[config.mk]
export PLATFORM = asap7
export DESIGN_NAME = secure_ballot_unit
export DESIGN_NICKNAME = d
export VERILOG_FILES = /design/src/rtl/secure_ballot_unit.sv
export SDC_FILE = /design/constraint.sdc
export NUM_CORES = 1
export LEC_CHECK = 0
export BUFFER_PORTS_ARGS = -buffer_cell BUFx2_ASAP7_75t_R
export CORE_UTILIZATION = 36
export CORNER = BC
export DETAILED_ROUTE_END_ITERATION = 8
export GPL_ROUTABILITY_DRIVEN = 0
export GPL_TIMING_DRIVEN = 0
export PLACE_DENSITY = 0.65
export SYNTH_ARGS = -nofsm -noshare
export SYNTH_HDL_FRONTEND = slang
export SYNTH_SLANG_ARGS = --single-unit
export TNS_END_PERCENT = 50
[constraint.sdc]
# times in ps, capacitances in fF
create_clock -name clk -period 290 [get_ports clk]
set_input_delay 29 -clock clk [delete_from_list [all_inputs] [get_ports clk]]
set_output_delay 29 -clock clk [all_outputs]
set_load 10 [all_outputs]
[src/rtl/secure_ballot_unit.sv]
// secure_ballot_unit: admin-gated poll engine with one-hot vote intake, per-voter
// duplicate blocking, saturating-safe per-candidate counters and a post-close
// sequential tally scan that yields the winner and a tie flag.
//
// Ports: clk, reset (async, active-high); admin_en/admin_pw, open_cmd, close_cmd
// drive the poll lifecycle; vote_valid/vote_ready handshake with voter_id and
// vote_sel, answered one cycle later by vote_ack or vote_rej+rej_code; rd_idx and
// rd_count give combinational count readout; total_votes, poll_open, result_valid,
// winner, tie and locked_out report status.
//
// Optional: define SECURE_BALLOT_LOCKOUT_EN to lock admin access for
// LOCKOUT_CYCLES cycles after MAX_FAIL consecutive wrong passwords.
module secure_ballot_unit #(
    parameter int              NUM_CAND       = 4,
    parameter int              VOTER_ID_W     = 4,
    parameter int              COUNT_W        = 8,
    parameter int              PW_W           = 4,
    parameter logic [PW_W-1:0] PASSWORD       = 4'b1010,
    parameter int              MAX_FAIL       = 3,
    parameter int              LOCKOUT_CYCLES = 256,
    localparam int             CIDX_W         = (NUM_CAND > 1) ? $clog2(NUM_CAND) : 1
) (
    input  logic                  clk,
    input  logic                  reset,
    input  logic                  admin_en,
    input  logic [PW_W-1:0]       admin_pw,
    input  logic                  open_cmd,
    input  logic                  close_cmd,
    input  logic                  vote_valid,
    output logic                  vote_ready,
    input  logic [VOTER_ID_W-1:0] voter_id,
    input  logic [NUM_CAND-1:0]   vote_sel,
    output logic                  vote_ack,
    output logic                  vote_rej,
    output logic [1:0]            rej_code,
    input  logic [CIDX_W-1:0]     rd_idx,
    output logic [COUNT_W-1:0]    rd_count,
    output logic [VOTER_ID_W:0]   total_votes,
    output logic                  poll_open,
    output logic                  result_valid,
    output logic [CIDX_W-1:0]     winner,
    output logic                  tie,
    output logic                  locked_out
);

    localparam int NUM_VOTERS = 1 << VOTER_ID_W;

    localparam logic [1:0] REJ_DUP = 2'b01;
    localparam logic [1:0] REJ_SEL = 2'b10;
    localparam logic [1:0] REJ_SAT = 2'b11;

    typedef enum logic [2:0] {
        ST_LOCKED = 3'd0,
        ST_ARMED  = 3'd1,
        ST_OPEN   = 3'd2,
        ST_SCAN   = 3'd3,
        ST_RESULT = 3'd4
    } state_t;

    state_t                  state_q, state_d;
    logic [COUNT_W-1:0]      cnt_q [NUM_CAND];
    logic [COUNT_W-1:0]      cnt_d [NUM_CAND];
    logic [VOTER_ID_W:0]     total_q, total_d;
    logic [NUM_VOTERS-1:0]   map_q, map_d;
    logic                    ack_q, ack_d;
    logic                    rej_q, rej_d;
    logic [1:0]              code_q, code_d;
    logic                    close_pend_q, close_pend_d;
    logic [CIDX_W-1:0]       scan_idx_q, scan_idx_d;
    logic [CIDX_W-1:0]       best_q, best_d;
    logic [COUNT_W-1:0]      best_cnt_q, best_cnt_d;
    logic                    tie_q, tie_d;

    logic                    lock_active;
    logic                    resp_pend;
    logic                    hs;
    logic [CIDX_W-1:0]       sel_idx;
    logic                    sel_onehot;

    //------------------------------------------------------------------
    // Admin lockout
    //------------------------------------------------------------------
`ifdef SECURE_BALLOT_LOCKOUT_EN
    localparam int FAIL_W = (MAX_FAIL > 1) ? $clog2(MAX_FAIL + 1) : 1;
    localparam int TMR_W  = $clog2(LOCKOUT_CYCLES + 1);

    logic [FAIL_W-1:0] fail_q, fail_d;
    logic [TMR_W-1:0]  timer_q, timer_d;

    assign lock_active = (timer_q != '0);

    always_comb begin
        fail_d  = fail_q;
        timer_d = timer_q;
        if (lock_active) begin
            timer_d = timer_q - TMR_W'(1);
        end else if (state_q == ST_LOCKED && admin_en) begin
            if (admin_pw == PASSWORD) begin
                fail_d = '0;
            end else if (fail_q == FAIL_W'(MAX_FAIL - 1)) begin
                // The failure that reaches the limit starts the lockout and
                // rearms the counter for the next round.
                fail_d  = '0;
                timer_d = TMR_W'(LOCKOUT_CYCLES);
            end else begin
                fail_d = fail_q + FAIL_W'(1);
            end
        end
    end

    always_ff @(posedge clk or posedge reset) begin
        if (reset) begin
            fail_q  <= '0;
            timer_q <= '0;
        end else begin
            fail_q  <= fail_d;
            timer_q <= timer_d;
        end
    end
`else
    assign lock_active = 1'b0;
`endif

    assign locked_out = lock_active;

    //------------------------------------------------------------------
    // Vote decode
    //------------------------------------------------------------------
    // A response is outstanding during the cycle after every handshake.
    assign resp_pend  = ack_q | rej_q;
    assign vote_ready = (state_q == ST_OPEN) && !resp_pend;
    assign hs         = vote_valid && vote_ready;
    assign sel_onehot = $onehot(vote_sel);

    always_comb begin
        sel_idx = '0;
        for (int i = 0; i < NUM_CAND; i++) begin
            if (vote_sel[i]) sel_idx = CIDX_W'(i);
        end
    end

    //------------------------------------------------------------------
    // FSM next state and datapath updates
    //------------------------------------------------------------------
    always_comb begin
        state_d      = state_q;
        cnt_d        = cnt_q;
        total_d      = total_q;
        map_d        = map_q;
        ack_d        = 1'b0;
        rej_d        = 1'b0;
        code_d       = 2'b00;
        close_pend_d = close_pend_q;
        scan_idx_d   = scan_idx_q;
        best_d       = best_q;
        best_cnt_d   = best_cnt_q;
        tie_d        = tie_q;

        case (state_q)
            ST_LOCKED: begin
                if (admin_en && !lock_active && admin_pw == PASSWORD) begin
                    state_d = ST_ARMED;
                end
            end

            ST_ARMED: begin
                if (open_cmd) state_d = ST_OPEN;
            end

            ST_OPEN: begin
                if (hs) begin
                    if (!sel_onehot) begin
                        rej_d  = 1'b1;
                        code_d = REJ_SEL;
                    end else if (map_q[voter_id]) begin
                        rej_d  = 1'b1;
                        code_d = REJ_DUP;
                    end else if (cnt_q[sel_idx] == '1) begin
                        rej_d  = 1'b1;
                        code_d = REJ_SAT;
                    end else begin
                        ack_d           = 1'b1;
                        cnt_d[sel_idx]  = cnt_q[sel_idx] + COUNT_W'(1);
                        total_d         = total_q + (VOTER_ID_W + 1)'(1);
                        map_d[voter_id] = 1'b1;
                    end
                    // Close with a vote: let the response go out first.
                    if (close_cmd) close_pend_d = 1'b1;
                end else if (close_cmd || close_pend_q) begin
                    state_d      = ST_SCAN;
                    close_pend_d = 1'b0;
                    scan_idx_d   = '0;
                    best_d       = '0;
                    best_cnt_d   = '0;
                    tie_d        = 1'b0;
                end
            end

            ST_SCAN: begin
                if (scan_idx_q == '0) begin
                    best_d     = '0;
                    best_cnt_d = cnt_q[0];
                    tie_d      = 1'b0;
                end else if (cnt_q[scan_idx_q] > best_cnt_q) begin
                    best_d     = scan_idx_q;
                    best_cnt_d = cnt_q[scan_idx_q];
                    tie_d      = 1'b0;
                end else if (cnt_q[scan_idx_q] == best_cnt_q) begin
                    // Keep the lower index; just flag the tie.
                    tie_d = 1'b1;
                end
                if (scan_idx_q == CIDX_W'(NUM_CAND - 1)) begin
                    state_d = ST_RESULT;
                end else begin
                    scan_idx_d = scan_idx_q + CIDX_W'(1);
                end
            end

            ST_RESULT: begin
                state_d = ST_RESULT;
            end

            default: begin
                state_d = ST_LOCKED;
            end
        endcase
    end

    always_ff @(posedge clk or posedge reset) begin
        if (reset) begin
            state_q      <= ST_LOCKED;
            for (int i = 0; i < NUM_CAND; i++) cnt_q[i] <= '0;
            total_q      <= '0;
            map_q        <= '0;
            ack_q        <= 1'b0;
            rej_q        <= 1'b0;
            code_q       <= 2'b00;
            close_pend_q <= 1'b0;
            scan_idx_q   <= '0;
            best_q       <= '0;
            best_cnt_q   <= '0;
            tie_q        <= 1'b0;
        end else begin
            state_q      <= state_d;
            cnt_q        <= cnt_d;
            total_q      <= total_d;
            map_q        <= map_d;
            ack_q        <= ack_d;
            rej_q        <= rej_d;
            code_q       <= code_d;
            close_pend_q <= close_pend_d;
            scan_idx_q   <= scan_idx_d;
            best_q       <= best_d;
            best_cnt_q   <= best_cnt_d;
            tie_q        <= tie_d;
        end
    end

    //------------------------------------------------------------------
    // Outputs
    //------------------------------------------------------------------
    always_comb begin
        rd_count = '0;
        for (int i = 0; i < NUM_CAND; i++) begin
            if (rd_idx == CIDX_W'(i)) rd_count = cnt_q[i];
        end
    end

    assign vote_ack     = ack_q;
    assign vote_rej     = rej_q;
    assign rej_code     = code_q;
    assign total_votes  = total_q;
    assign poll_open    = (state_q == ST_OPEN);
    assign result_valid = (state_q == ST_RESULT);
    assign winner       = result_valid ? best_q : '1;
    assign tie          = result_valid & tie_q;

endmodule

==> results.txt, run 1 <==
Outcome -> complete, no violations
Rows -> 52
CP max stage delay -> 54 ps
Finish-stage setup viols -> 0
Setup TNS -> 0 ps
Post-Synthesis Cells -> 532
Synth area leader -> DFFASRHQNx1
Crit. End Element -> register
Layout Nets -> 680
Die Footprint -> 261 um^2
DIE WIDTH -> 16.2 um
Crit path buf inv count -> 3
Die Span Y -> 16.2 um
Layout cell share with drive strength beyond 1 -> 34.6%
Synth-to-layout area growth -> 15.8%
Avg Synthesized Cell Area -> 0.136 um^2
GRT Total Usage -> 6.89%
VDD IR max -> 2.05 mV
Pin slew with the least headroom to its limit -> 116 ps
Cell area after layout -> 83.7 um^2
Post-synthesis sequential area ratio -> 38.8%
Count of clock tree sinks -> 74
Iter 0 DRT Violations -> 130
Async SR Flop Fraction -> 100%
Pin count of the biggest net entering global routing -> 42
Vias in the first global route -> 4768
Tightest Hold Check Type -> input port to async pin
Post-route ant nets -> 0
Wire length of the first global-routing pass -> 2330 um
MaxCap Viol Count -> 0
Initial Util -> 36.5%
IO Port Bufs -> 39
Worst hold slack -> 2.66 ps
Post-CTS Hold Fix Bufs -> 0
Critical Path AT -> 319 ps
Drt first pass iters -> 4
Skew final -> 3.42 ps
Most common cell after layout, fill and taps aside -> NAND2x1
Clk buf depth -> 2
Synth Warn # -> 1
Finished Layout Cells -> 769
WL/cell -> 1.88 um
Synthesized area -> 72.2 um^2
Worst EP required -> 325 ps
Final period util -> 97.8%
DRT Wirelength -> 1450 um
Total CTS buffers -> 9
CP cell instances -> INVx1, AND3x1, AO221x1, AND4x2, AO221x2, BUFx12f, NOR2x2, BUFx6f, NAND2x1, OA21x2
RSZ-0062 raised after global routing -> false
Yosys reg bits -> 74
Leakage Power -> 52.7 nW
Top post-synthesis cells by area -> DFFASRHQNx1, NAND2x1, OA21x2, OA211x2, INVx1
Startpoint Class -> register
Setup Crit Path Kind -> register to register
PwrDens -> 7290 mW/mm^2
Clk slew on worst S/H paths -> 19 ps
Top-area cell type share of the netlist area -> 38.8%
Grt total ovfl -> 0
Max FO, Critical Path -> 10
Slowest cell on crit path -> DFFASRHQNx1
CTS tree -> built
Clock Latency Late Sink -> 49 ps
Fin. max-slew vios -> 0
Ports -> 44
Area of the core -> 198 um^2
Area after DPL -> 81.6 um^2
Final Hold Fails -> 0
Cell family with most CP delay -> simple AND/OR/NAND/NOR gates
Number of antenna repair diodes -> 0
H-tree levels -> 3
Detailed placement HPWL -> 1170 um
Synth cell types -> 43
Highest clock rate -> 3.53 GHz
Root buf cell -> BUFx4
Final min period -> 284 ps
Routed vias/inst -> 6.66
Max-slew headroom -> 63.8%
Commonest non-fill, non-tap cells in the layout -> NAND2x1, DFFASRHQNx1, TIEHIx1
DRC -> 0
Total number of vias -> 5123
Synth Flop Type -> DFFASRHQNx1
Post-Place Cells -> 749
[flip-flops by register name (all words and copies together), names as in the netlist, 2 cells and up]
signal / cells
rej_code: 2
scan_idx_q: 2
state_q: 3
best_q: 2
cnt_q: 32
total_votes: 5
map_q: 16
best_cnt_q: 8
[per-stage QoR]
stage / util (%) / power [mW] / setup WS [ps]
after detailed placement: 41.3 / 0.353 / 1.28
final: 42.3 / 0.610 / 6.47
after floorplan: - / 0.336 / 13.4
after CTS: 42.2 / 0.612 / 3.82
after global placement: 41.1 / 0.352 / 2.02
after global routing: 42.3 / 0.630 / 2.83
[power breakdown]
| group | total [mW] | internal, mW | switching, mW |
|---|---|---|---|
| Combinational | 0.0858 | 0.0282 | 0.0576 |
| Sequential | 0.260 | 0.260 | 0 |
| Clock | 0.264 | 0.114 | 0.151 |
| Total | 0.610 | 0.401 | 0.208 |
[logic make-up (layout without fill, tap and decap cells)]
family	after synthesis	after routing	synth area share [%]
flops	74	74	38.8
buf+inv	98	158	8.58
other cells	2	75	0.121
fa+ha+maj	2	2	0.363
simple gates	162	162	20.8
compound gates	172	172	26.3
xor+xnor	22	22	4.98
[layout make-up]
class / instances / area (um^2)
clock buffers: 11 / 1.22
multi-input cells: 358 / 37.9
plain buffers: 31 / 3.24
clock inverters: 5 / 0.452
fillers: 998 / 114
repair buffers: 44 / 3.51
flip-flops and latches: 74 / 28.1
inverters: 67 / 2.99
tie cells: 75 / 3.28
well taps: 104 / 3.03
[Yosys cell counts (10+ instances only)]
cell type and instances:
NAND2x1 80, AND3x1 21, XNOR2x2 13, OAI21x1 19, OA211x2 33, BUFx2 14, OA21x2 52, AOI21x1 17
INVx1 65, OR3x1 13, NOR2x1 14, AO21x1 30, AND2x2 10, DFFASRHQNx1 74
[worst paths after layout]
path,start,end,slack [ps],depth (start not counted)
setup / recovery,cnt_q[10]$_DFFE_PP0P_,cnt_q[6]$_DFFE_PP0P_,6,10
hold / removal,reset,best_q[0]$_DFFE_PP0P_,3,2
max in group asynchronous,reset,map_q[14]$_DFFE_PP0P_,215,3
setup reg to reg,cnt_q[10]$_DFFE_PP0P_,cnt_q[6]$_DFFE_PP0P_,6,10
min in group clk,vote_sel[0],rej_code[0]$_DFF_PP0_,3,3
hold reg to reg,map_q[15]$_DFFE_PP0P_,map_q[15]$_DFFE_PP0P_,37,1
[metal layers]
layer / wire, um / GRT usage, % / share of wire [%] / vias to the layer above
M7: 0 / 0 / 0 / -
M6: 0 / 0 / 0 / 0
M5: 52 / 2.39 / 3.6 / 0
M4: 78 / 1.61 / 5.4 / 50
M3: 756 / 14.6 / 52 / 227
M2: 562 / 15.0 / 39 / 2878
M1: - / - / - / 1968
[what timing repair did]
item                                    in CTS  in global routing
endpoints found under the setup margin       4                 10
gates resized for setup                      0                  1
setup buffers                                1                  3
pin swaps                                    0                  0
Note: power is estimated with default switching activity, not from simulation.
==> run 2: changes to the inputs <==
- clock period: 290 -> 350 ps (I/O delays scaled with it)
==> results.txt, run 2 (same netlist as run 1, synthesis figures left out) <==
Outcome -> complete, no violations
Pin count of the biggest net entering global routing -> 42 (unchanged)
Finish-stage setup viols -> 0 (unchanged)
Routed vias/inst -> 6.66 (about the same)
PwrDens -> 6060 mW/mm^2 (-17%)
Skew final -> 3.52 ps (+0.0931 ps)
Sw frac -> 34.1% (-0.057 points)
WL/cell -> 1.89 um (+0.25%)
Highest routed layer -> M5
Vias in the first global route -> 4756 (-0.25%)
MaxCap Viol Count -> 0 (unchanged)
Startpoint Class -> register
Post-CTS setup buffers -> 0 (-1)
Count of clock tree sinks -> 74 (unchanged)
Drt first pass iters -> 4 (unchanged)
Final period util -> 85.0% (-13 points)
Ports -> 44 (unchanged)
Worst hold slack -> 8.38 ps (+5.72 ps)
Post-CTS Hold Fix Bufs -> 0 (unchanged)
Highest clock rate -> 3.36 GHz (-4.7%)
Max-slew headroom -> 63.9% (+0.091 points)
Total number of vias -> 5098 (-0.49%)
Final min period -> 298 ps (+14.0 ps)
Leakage Power -> 52.3 nW (-0.93%)
CTS tree -> built
M3 WL -> 751 um (-0.66%)
Cts repair resizes -> 0 (unchanged)
H-tree levels -> 3 (unchanged)
Post-route ant nets -> 0 (unchanged)
Gate power share -> 14.1% (about the same)
Worst EP required -> 385 ps (+60 ps)
GRT Total Usage -> 6.87% (-0.019 points)
Area of the core -> 198 um^2 (unchanged)
Most common cell after layout, fill and taps aside -> NAND2x1
Commonest non-fill, non-tap cells in the layout -> NAND2x1, DFFASRHQNx1, TIEHIx1
Clk pwr share -> 43.3% (about the same)
M2 wire length -> 561 um (-0.18%)
Clock Latency Late Sink -> 49 ps (about the same)
Reg power frac -> 42.6% (about the same)
Clk buf depth -> 2 (unchanged)
Fin. max-slew vios -> 0 (unchanged)
Rows -> 52 (unchanged)
Max reg flops -> 32 (unchanged)
Number of antenna repair diodes -> 0 (unchanged)
Tightest Hold Check Type -> input port to async pin
Max FO, Critical Path -> 10 (unchanged)
Filler cells -> 998 (unchanged)
IO Port Bufs -> 39 (unchanged)
M4 wire length -> 80 um (+2.6%)
VDD IR max -> 1.70 mV (-17%)
DRT Wirelength -> 1450 um (-0.28%)
Setup Crit Path Kind -> register to register
Top flop regs -> cnt_q (32), map_q (16), best_cnt_q (8)
Iter 0 DRT Violations -> 146 (+12%)
DRC -> 0 (unchanged)
Internal -> 0.333 mW (-17%)
Crit. End Element -> register
Layout Nets -> 676 (-0.59%)
Layout cell share with drive strength beyond 1 -> 34.0% (-0.55 points)
Net Sw Power -> 0.172 mW (-17%)
Wire length of the first global-routing pass -> 2330 um (-0.26%)
Die Footprint -> 261 um^2 (unchanged)
Pin slew with the least headroom to its limit -> 116 ps (-0.290 ps)
Most flop-heavy register -> cnt_q
Detailed placement HPWL -> 1170 um (unchanged)
Grt total ovfl -> 0 (unchanged)
Critical Path AT -> 333 ps (+14 ps)
Total CTS buffers -> 9 (unchanged)
Synth-to-layout area growth -> 15.3%
Final Hold Fails -> 0 (unchanged)
Initial Util -> 36.5% (unchanged)
DIE WIDTH -> 16.2 um (unchanged)
Clk slew on worst S/H paths -> 19 ps (about the same)
Die Span Y -> 16.2 um (unchanged)
Root buf cell -> BUFx4
RSZ-0062 raised after global routing -> false
Setup TNS -> 0 ps (unchanged)
## run 2: cell count changes in the layout (fill, tap and decap cells not counted), sizes merged
cell,change
BUF,-4
## run 2: final cells by class
class / instances / area, um^2 / area share (%)
Clock inverter: 5 / 0.452 / 0.542
Sequential cell: 74 / 28.1 / 33.7
Buffer: 31 / 3.24 / 3.88
Inverter: 67 / 2.97 / 3.57
Clock buffer: 11 / 1.22 / 1.47
Timing Repair Buffer: 40 / 3.16 / 3.80
Tap cell: 104 / 3.03 / 3.64
Multi-Input combinational cell: 358 / 37.9 / 45.5
Tie cell: 75 / 3.28 / 3.94
## run 2: stage by stage
| step | utilization [%] | cells | power, mW | area, um^2 | setup WS, ps |
|---|---|---|---|---|---|
| finish | 42.1 | 765 | 0.505 | 83.3 | 52.5 |
| floorplan | - | 605 | 0.279 | 75.4 | 73.4 |
| CTS | 42.1 | 765 | 0.507 | 83.3 | 56.9 |
| global placement | 41.1 | 748 | 0.292 | 81.3 | 62.0 |
| global route | 42.1 | 765 | 0.522 | 83.3 | 48.7 |
| detailed placement | 41.3 | 749 | 0.293 | 81.6 | 61.3 |
## run 2: routing by layer
layer / track usage (%) / vias up
M2: 15.0 / 2833
M3: 14.5 / 255
M1: - / 1960
M4: 1.61 / 50
M6: 0 / 0
M7: 0 / -
M5: 2.39 / 0
## run 2: path summary, 6_finish.rpt
| check | to | depth (start not counted) | slack, ps | startpoint |
|---|---|---|---|---|
| setup / recovery | cnt_q[6]$_DFFE_PP0P_ | 10 | 52 | cnt_q[16]$_DFFE_PP0P_ |
| hold / removal | best_q[0]$_DFFE_PP0P_ | 2 | 8 | reset |
| setup reg to reg | cnt_q[6]$_DFFE_PP0P_ | 10 | 52 | cnt_q[16]$_DFFE_PP0P_ |
| hold reg to reg | map_q[15]$_DFFE_PP0P_ | 1 | 37 | map_q[15]$_DFFE_PP0P_ |
| max in group asynchronous | map_q[14]$_DFFE_PP0P_ | 3 | 267 | reset |
| min in group clk | rej_code[0]$_DFF_PP0_ | 3 | 9 | vote_sel[0] |
## run 2: critical path: stages, from the launching register on
cell,delay (ps)
DFFASRHQNx1,60
NAND2x1,17
OA21x2,18
AO221x2,28
AND4x2,37
AO221x2,33
BUFx12f,19
NOR2x2,16
BUFx6f,22
NAND2x1,9
OA21x2,17
## run 2: power by group through the flow
stage / Combinational, mW / Sequential [mW] / Clock [mW]
detailed placement: 0.0708 / 0.222 / 0
finish: 0.0712 / 0.215 / 0.219
CTS: 0.0709 / 0.215 / 0.221
global placement: 0.0686 / 0.223 / 0
floorplan: 0.0558 / 0.223 / 0
global route: 0.0748 / 0.215 / 0.232
==> run 3: changes to the inputs <==
- PLACE_DENSITY: 0.65 -> 0.66
- clock period: 350 -> 240 ps (I/O delays scaled with it)
==> results.txt, run 3 (same netlist as run 1, synthesis figures left out) <==
Outcome -> complete, but fails checks
Violated checks -> negative hold slack, negative setup slack
DRT Wirelength -> 1530 um (+5.9%)
Max FO, Critical Path -> 10 (unchanged)
Total number of vias -> 5545 (+8.8%)
Synth-to-layout area growth -> 25.4%
VDD IR max -> 2.32 mV (+37%)
Root buf cell -> BUFx4
Leakage Power -> 63.5 nW (+22%)
Area after DPL -> 81.9 um^2 (+0.36%)
Worst EP required -> 274 ps (-111 ps)
Post-route ant nets -> 0 (unchanged)
Pin count of the biggest net entering global routing -> 39 (-7.1%)
Total CTS buffers -> 9 (unchanged)
Setup TNS -> -707 ps (-707 ps)
Iter 0 DRT Violations -> 134 (-8.2%)
Clk slew on worst S/H paths -> 18 ps (about the same)
Tightest Hold Check Type -> input port to async pin
Most flop-heavy register -> cnt_q
Routed vias/inst -> 6.69 (+0.37%)
Max reg flops -> 32 (unchanged)
Area of the core -> 198 um^2 (unchanged)
Die Footprint -> 261 um^2 (unchanged)
Critical Path AT -> 306 ps (-27 ps)
Crit. End Element -> register
DRC -> 0 (unchanged)
Grt total ovfl -> 0 (unchanged)
Max-slew headroom -> 59.2% (-4.7 points)
Final period util -> 113% (+28 points)
Setup ws final -> -32.1 ps (-84.6 ps)
IO Port Bufs -> 39 (unchanged)
Final Hold Fails -> 7 (+7)
GRT Total Usage -> 7.19% (+0.32 points)
Worst reg2reg setup slack -> -32 ps (-85 ps)
Drt first pass iters -> 4 (unchanged)
Total power draw -> 0.773 mW (+53%)
Layout cell share with drive strength beyond 1 -> 42.2% (+8.2 points)
H-tree levels -> 3 (unchanged)
Filler cells -> 1001 (+0.30%)
Cell area after layout -> 90.6 um^2 (+8.7%)
Initial Util -> 36.5% (unchanged)
Layout Nets -> 740 (+9.5%)
Skew final -> 3.79 ps (+0.270 ps)
Rows -> 52 (unchanged)
Fin. max-slew vios -> 0 (unchanged)
Number of antenna repair diodes -> 0 (unchanged)
Ports -> 44 (unchanged)
Finish-stage setup viols -> 45 (+45)
Pin slew with the least headroom to its limit -> 130 ps (+14.9 ps)
Count of clock tree sinks -> 74 (unchanged)
Commonest non-fill, non-tap cells in the layout -> NAND2x1, DFFASRHQNx1, TIEHIx1
WL/cell -> 1.85 um (-2.3%)
Vias in the first global route -> 5173 (+8.8%)
Die Span Y -> 16.2 um (unchanged)
Sequential cell area -> 28.1 um^2 (unchanged)
Clk buf depth -> 2 (unchanged)
Top flop regs -> cnt_q (32), map_q (16), best_cnt_q (8)
CTS tree -> built
Worst hold slack -> -1.77 ps (-10.2 ps)
Setup Crit Path Kind -> register to register
Clock Latency Late Sink -> 48 ps (about the same)
Multi-input gate area -> 38.4 um^2 (+1.2%)
PwrDens -> 8540 mW/mm^2 (+41%)
Startpoint Class -> register
Detailed placement HPWL -> 1160 um (-0.58%)
MaxCap Viol Count -> 0 (unchanged)
Highest clock rate -> 3.68 GHz (+9.4%)
RSZ-0062 raised after global routing -> true
Final min period -> 272 ps (-25.4 ps)
Wire length of the first global-routing pass -> 2460 um (+5.8%)
Util after Layout -> 45.8% (+3.7 points)
DIE WIDTH -> 16.2 um (unchanged)
Most common cell after layout, fill and taps aside -> NAND2x1
run 3: cell types whose count changed in the layout (fill, tap and decap cells not counted), moves of 3 or more:
cell     before  now
AO221x1       8    5
AO221x2       2    5
BUFx3         8   56
BUFx6f        6   21
INVx1        64   58
INVx2         3    8
OR3x1        13    8
OR3x2         0    5
run 3: report_power, final:
| group | leakage [nW] | internal, mW | switching [mW] |
|---|---|---|---|
| logic | 53.6 | 0.0367 | 0.0708 |
| clock network | 1.54 | 0.181 | 0.171 |
| registers | 8.37 | 0.314 | 0 |
run 3: path summary, 6_finish.rpt:
path / startpoint / to / cells past startpoint
setup reg to reg: scan_idx_q[0]$_DFFE_PP0P_ / best_cnt_q[5]$_DFFE_PP0P_ / 10
hold reg to reg: map_q[11]$_DFFE_PP0P_ / map_q[11]$_DFFE_PP0P_ / 1
max in group asynchronous: reset / map_q[15]$_DFFE_PP0P_ / 3
min in group clk: voter_id[2] / map_q[5]$_DFFE_PP0P_ / 3
setup / recovery: scan_idx_q[0]$_DFFE_PP0P_ / best_cnt_q[5]$_DFFE_PP0P_ / 10
hold / removal: reset / best_q[0]$_DFFE_PP0P_ / 2
run 3: timing repair:
action,CTS,global route
cloned,6,0
hold buffers,2,0
gates resized for setup,36,8
hold endpoints to repair,2,0
endpoints found under the setup margin,64,65
setup buffers,51,7
pin swaps,11,9
run 3: metrics by stage:
step                hold slack (ps)  std cells  setup WS [ps]
floorplan                      31.1        605          -23.0
global placement               36.9        748          -43.2
detailed placement             37.1        749          -46.0
CTS                           0.249        824          -33.1
global route                  0.858        829          -38.2
finish                        -1.77        829          -32.1
run 3: final cells by class:
type,count,share of cell area (%)
multi-input cells,358,42.4
flip-flops and latches,74,31.0
repair buffers,105,10.4
plain buffers,30,3.80
tie cells,75,3.62
inverters,67,3.41
well taps,104,3.35
clock buffers,14,1.88
clock inverters,2,0.225
run 3: layer usage:
| metal | vias up | global-route usage [%] | routed length, um |
|---|---|---|---|
| M2 | 3103 | 15.3 | 551 |
| M1 | 2088 | - | - |
| M7 | - | 0 | 0 |
| M6 | 0 | 0 | 0 |
| M4 | 51 | 1.78 | 109 |
| M3 | 303 | 15.8 | 821 |
| M5 | 0 | 1.99 | 48 |
run 3: critical path, cell delays in order (launching register included):
cell and delay, ps:
DFFASRHQNx1 44, BUFx6f 19, BUFx6f 17, OA211x2 28, OR3x1 26, MAJx2 22, AO32x1 24, AO211x2 20
BUFx6f 16, OA211x2 29, AOI21x1 9
